## src/rtl/pipelined_addsub_stream.sv

```systemverilog
// Streaming add/subtract split into STAGES carry-chained chunk adders, one register
// boundary per chunk, with valid tagging, signed-overflow flag and output backpressure.
module pipelined_addsub_stream #(
  parameter int unsigned WIDTH  = 128,
  parameter int unsigned STAGES = 4
) (
  input  logic             clk,
  input  logic             rst,
  input  logic             in_valid,
  output logic             in_ready,
  input  logic [WIDTH-1:0] in_a,
  input  logic [WIDTH-1:0] in_b,
  input  logic             in_cin,
  input  logic             in_sub,
  output logic             out_valid,
  input  logic             out_ready,
  output logic [WIDTH-1:0] out_sum,
  output logic             out_cout,
  output logic             out_ovf
);

  localparam int unsigned CHUNK = WIDTH / STAGES;
  localparam int unsigned CW    = CHUNK + 1;
  localparam int unsigned LAST  = STAGES - 1;
  localparam int unsigned MSB   = WIDTH - 1;

  logic              adv_c;
  logic [WIDTH-1:0]  b_prep;
  logic              c0;

  logic [STAGES-1:0] vld_q, vld_d;
  logic [STAGES-1:0] cry_q, cry_d;
  logic [WIDTH-1:0]  a_q   [STAGES];
  logic [WIDTH-1:0]  a_d   [STAGES];
  logic [WIDTH-1:0]  b_q   [STAGES];
  logic [WIDTH-1:0]  b_d   [STAGES];
  logic [WIDTH-1:0]  sum_q [STAGES];
  logic [WIDTH-1:0]  sum_d [STAGES];

  logic [WIDTH-1:0]  src_a, src_b, src_s;
  logic              src_c, src_v;
  logic [CW-1:0]     part;
  int                kp;

  // Operands ride along in full so the last stage still sees the MSBs for overflow;
  // chunks nobody reads are dead logic and drop out in synthesis.
  always_comb begin
    adv_c  = out_ready | ~vld_q[LAST];
    b_prep = in_sub ? ~in_b : in_b;
    c0     = in_sub ? ~in_cin : in_cin;
    vld_d  = vld_q;
    cry_d  = cry_q;
    a_d    = a_q;
    b_d    = b_q;
    sum_d  = sum_q;
    src_a  = '0;
    src_b  = '0;
    src_s  = '0;
    src_c  = 1'b0;
    src_v  = 1'b0;
    part   = '0;
    kp     = 0;
    if (adv_c) begin
      for (int k = 0; k < int'(STAGES); k++) begin
        kp = (k > 0) ? k - 1 : 0;
        if (k == 0) begin
          src_a = in_a;
          src_b = b_prep;
          src_s = '0;
          src_c = c0;
          src_v = in_valid;
        end else begin
          src_a = a_q[kp];
          src_b = b_q[kp];
          src_s = sum_q[kp];
          src_c = cry_q[kp];
          src_v = vld_q[kp];
        end
        vld_d[k] = src_v;
        // Bubbles leave the data registers untouched.
        if (src_v) begin
          part     = CW'(src_a[k*CHUNK +: CHUNK]) + CW'(src_b[k*CHUNK +: CHUNK]) + CW'(src_c);
          a_d[k]   = src_a;
          b_d[k]   = src_b;
          sum_d[k] = src_s;
          sum_d[k][k*CHUNK +: CHUNK] = part[CHUNK-1:0];
          cry_d[k] = part[CHUNK];
        end
      end
    end
  end

  always_ff @(posedge clk or negedge rst) begin
    if (!rst) begin
      vld_q <= '0;
      cry_q <= '0;
      for (int k = 0; k < int'(STAGES); k++) begin
        a_q[k]   <= '0;
        b_q[k]   <= '0;
        sum_q[k] <= '0;
      end
    end else begin
      vld_q <= vld_d;
      cry_q <= cry_d;
      a_q   <= a_d;
      b_q   <= b_d;
      sum_q <= sum_d;
    end
  end

  assign in_ready  = adv_c;
  assign out_valid = vld_q[LAST];
  assign out_sum   = sum_q[LAST];
  assign out_cout  = cry_q[LAST];
  assign out_ovf   = (a_q[LAST][MSB] == b_q[LAST][MSB]) & (sum_q[LAST][MSB] != a_q[LAST][MSB]);

endmodule

```

## config.mk

```make
export PLATFORM = asap7
export DESIGN_NAME = pipelined_addsub_stream
export DESIGN_NICKNAME = d
export VERILOG_FILES = /design/src/rtl/pipelined_addsub_stream.sv
export SDC_FILE = /design/constraint.sdc
export NUM_CORES = 2
export LEC_CHECK = 0
export BUFFER_PORTS_ARGS = -buffer_cell BUFx2_ASAP7_75t_R
export CAP_MARGIN = 25
export CORE_MARGIN = 1.5
export CORE_UTILIZATION = 25
export CORNER = TC
export DETAILED_ROUTE_END_ITERATION = 7
export HOLD_SLACK_MARGIN = 2.0
export PLACE_DENSITY = 0.43
export RECOVER_POWER = 100
export SYNTH_ARGS = -nofsm -noshare
export SYNTH_HDL_FRONTEND = slang
export SYNTH_SLANG_ARGS = --single-unit
```

## constraint.sdc

```tcl
# times in ps, capacitances in fF
create_clock -name clk -period 620 [get_ports clk]
set_input_delay 31 -clock clk [delete_from_list [all_inputs] [get_ports clk]]
set_output_delay 31 -clock clk [all_outputs]
set_load 0.5 [all_outputs]
```

==> results.json <==
{
  "status": "finished, violations left",
  "violations": "capacitance limit, slew limit",
  "netSwitchingFraction_pct": 36.0,
  "maxCapViolCount": 1,
  "p_switching_mw": 2.88,
  "wl_m3_um": 7520,
  "synth_seq_area_share_pct": 44.4,
  "p_int_mw": 5.13,
  "final_util_pct": 30.3,
  "grt_pass1_vias": 37900,
  "routed.top_layer": "M5",
  "ys_seq_elements": 714,
  "drt_wl_total_um": 15400,
  "setup_tns_ps": 0,
  "dr.pass1.iters": 5,
  "grt_max_degree": 111,
  "nFillCells": 11300,
  "rows": 182,
  "p_leak_nw": 505,
  "drive_gt1_share_pct": 44.6,
  "finalHoldViolCount": 0,
  "wl_m2_um": 6700,
  "r2r-end": "b_q[472]",
  "hold_end": "a_q[486]",
  "ant_nets": 0,
  "clock-sinks": 714,
  "reg2reg_slack_ps": 96,
  "power_density_nw_per_um2": 10900,
  "async_flop_share_pct": 100,
  "power_frac_comb_pct": 48.0,
  "route.m4.wl_um": 686,
  "hpwlAfterDp_um": 11300,
  "area_growth_pct": 20.5,
  "pre_cts_ws_ps": 107,
  "boundaryPins": 394,
  "core_area_um2": 2430,
  "min_period_ps": 524,
  "rr_worst_depth": 6,
  "min_from": "in_a[102]",
  "nets": 5857,
  "grt_pass1_wl_um": 23000,
  "hold_slack_ps": 15.9,
  "finalPower_mw": 8.02,
  "route.vias.total": 41100,
  "rsz0062_at_grt": "no",
  "htreeDepth": 2,
  "area.sequential_um2": 271,
  "holdCritPathClass": "in -> reg",
  "multiInputGateArea_um2": 302,
  "syn_area_um2": 609,
  "synthAdderAreaFrac_pct": 3.00,
  "grt.overflow.total": 0,
  "die_y_um": 52.4,
  "synth-simple-area-share_pct": 17.0,
  "r2r-start": "vld_q[3]",
  "critPathMaxFanout": 46,
  "synth_compound_area_share_pct": 19.9,
  "skew_ps": 12.0,
  "synth_cells": 4061,
  "clock_latency_ps": 98,
  "worstHoldPathCells": 5,
  "layout_commonest_cell": "BUFx2",
  "peakVddDrop_uv": 3370,
  "p_clk_share_pct": 17.0,
  "crit_type": "reg -> reg",
  "die_w_um": 52.4,
  "drt_iter0_drc": 889,
  "clock.fmax_mhz": 1910,
  "start_util_pct": 25.1,
  "drc": 0,
  "final_cell_mix": "BUFx2 (1,115), DFFASRHQNx1 (714), TIEHIx1 (714)",
  "antenna_cells": 0,
  "vias_per_cell": 6.76,
  "numPortBuffers": 393,
  "synth-xor-area-share_pct": 9.70,
  "path_clk_slew_ps": 19,
  "clockRootBuffer": "BUFx16f",
  "required_ps": 689,
  "fin_crit_sh_pct": 84.4,
  "drv_slew": 630,
  "dieArea_um2": 2740,
  "ys_warn_count": 1,
  "setup_violations": 0,
  "avgSynthCellArea_um2": 0.150,
  "start_kind": "flop",
  "cts_tree": "built",
  "max-slew-margin-rel_pct": -71.5,
  "cts_max_path_buffers": 3,
  "setup_ws_ps": 96.5,
  "cts_buffers": 46,
  "groute.usage.overall_pct": 6.63,
  "synth_cell_types": 46,
  "worstMarginPinSlew_ps": 549,
  "wl_per_cell_um": 2.53,
  "synth_comb_area_leader": "compound AO/OA/AOI/OAI gates",
  "synth_ff_type": "DFFASRHQNx1",
  "cp-end-kind": "flop",
  "seq_power_share_pct": 35.0,
  "critPathArrivalTime_ps": 593,
  "place.gp.congestion": 0.549
}
per-layer routing:
layer  vias up  track usage (%)
M1       15700                -
M2       23900             16.2
M3        1137             13.5
M4         355             1.23
M5           0             1.34
M6           0                0
M7           -                0
metrics by stage:
| stage | std cells | cell area (um2) |
|---|---|---|
| 4_1_cts | 6078 | 737 |
| 6_report | 6079 | 735 |
| 2_1_floorplan | 4774 | 641 |
| 3_5_place_dp | 5333 | 664 |
| 3_3_place_gp | 5333 | 664 |
| 5_1_grt | 6079 | 735 |
flip-flops by register name, indices dropped and copies added (netlist names):
name     flops
a_q        193
vld_q        4
sum_q      192
cry_q        4
b_q        193
out_sum    128
power by group through the flow:
stage	Combinational [mW]	Clock [mW]	Sequential [mW]
2_1_floorplan	3.39	0	2.69
3_3_place_gp	3.78	0	2.85
3_5_place_dp	3.79	0	2.85
4_1_cts	3.92	1.39	2.82
5_1_grt	4.07	1.43	2.86
6_report	3.84	1.36	2.81
layout make-up:
cell class | instances | share of cell area, %
multi-input cells | 2760 | 41.1
flip-flops and latches | 714 | 36.8
repair buffers | 1123 | 11.2
tie cells | 714 | 4.25
clock buffers | 64 | 3.05
well taps | 456 | 1.81
inverters | 228 | 1.37
clock inverters | 20 | 0.369
worst max path at each step:
stage,start,endpoint,slack (ps),depth (start not counted)
5_1_grt,vld_q[3],b_q[486],71,6
6_report,vld_q[3],b_q[472],96,6
2_1_floorplan,in_sub,sum_q[415],15,17
3_5_place_dp,in_sub,sum_q[415],107,11
3_3_place_gp,in_sub,sum_q[415],113,11
4_1_cts,cry_q[1],sum_q[222],139,13
worst max-delay path, cell delays in order, from the launching register on:
cell and delay [ps]:
DFFASRHQNx1 63, NOR2x1 53, INVx4 48, NAND2x1 29
BUFx2 55, BUFx2 111, OA21x2 54
cells in the mapped netlist (4+ instances only):
cell,n,area (um2)
DFFASRHQNx1,714,271
BUFx6f,5,0.729
NOR2x1,150,13.1
AOI211x1,4,0.700
BUFx2,348,25.4
XNOR2x1,5,0.875
XNOR2x2,159,25.5
OR4x1,9,0.919
AO32x1,9,1.05
AO21x1,210,18.4
AO221x2,5,0.802
OA211x2,37,4.32
AND3x1,195,17.1
OAI21x1,28,3.27
OA221x2,4,0.933
AO221x1,34,4.96
INVx1,227,9.93
AO211x2,6,1.40
NAND2x1,393,34.4
AND2x2,240,21.0
OAI22x1,7,1.02
OR3x1,41,3.59
AOI21x1,311,36.3
NOR3x1,6,0.962
BUFx3,4,0.350
AO22x1,10,1.31
AND4x1,18,1.84
OR2x2,96,8.40
AOI22x1,7,1.02
OA31x2,8,1.75
AOI221x1,4,0.816
XOR2x2,203,32.6
AO31x2,4,0.933
FAx1,8,1.63
OA22x2,15,2.19
OA21x2,392,40.0
NAND3x1,8,1.28
MAJx2,127,16.7
cells by family after synthesis:
group | count (synthesis)
adder cells (fa/ha/maj) | 135
buffers and inverters | 586
XOR/XNOR | 368
AND/OR/NAND/NOR | 1162
flip-flops | 714
other | 1
AO/OA/AOI/OAI | 1095
timing repair:
| item | 4_1_cts | 5_1_grt |
|---|---|---|
| hold endpoints to repair | 268 | 0 |
| hold buffers | 661 | 0 |
| setup buffers | 0 | 0 |
(Power assumes the default switching activity.)
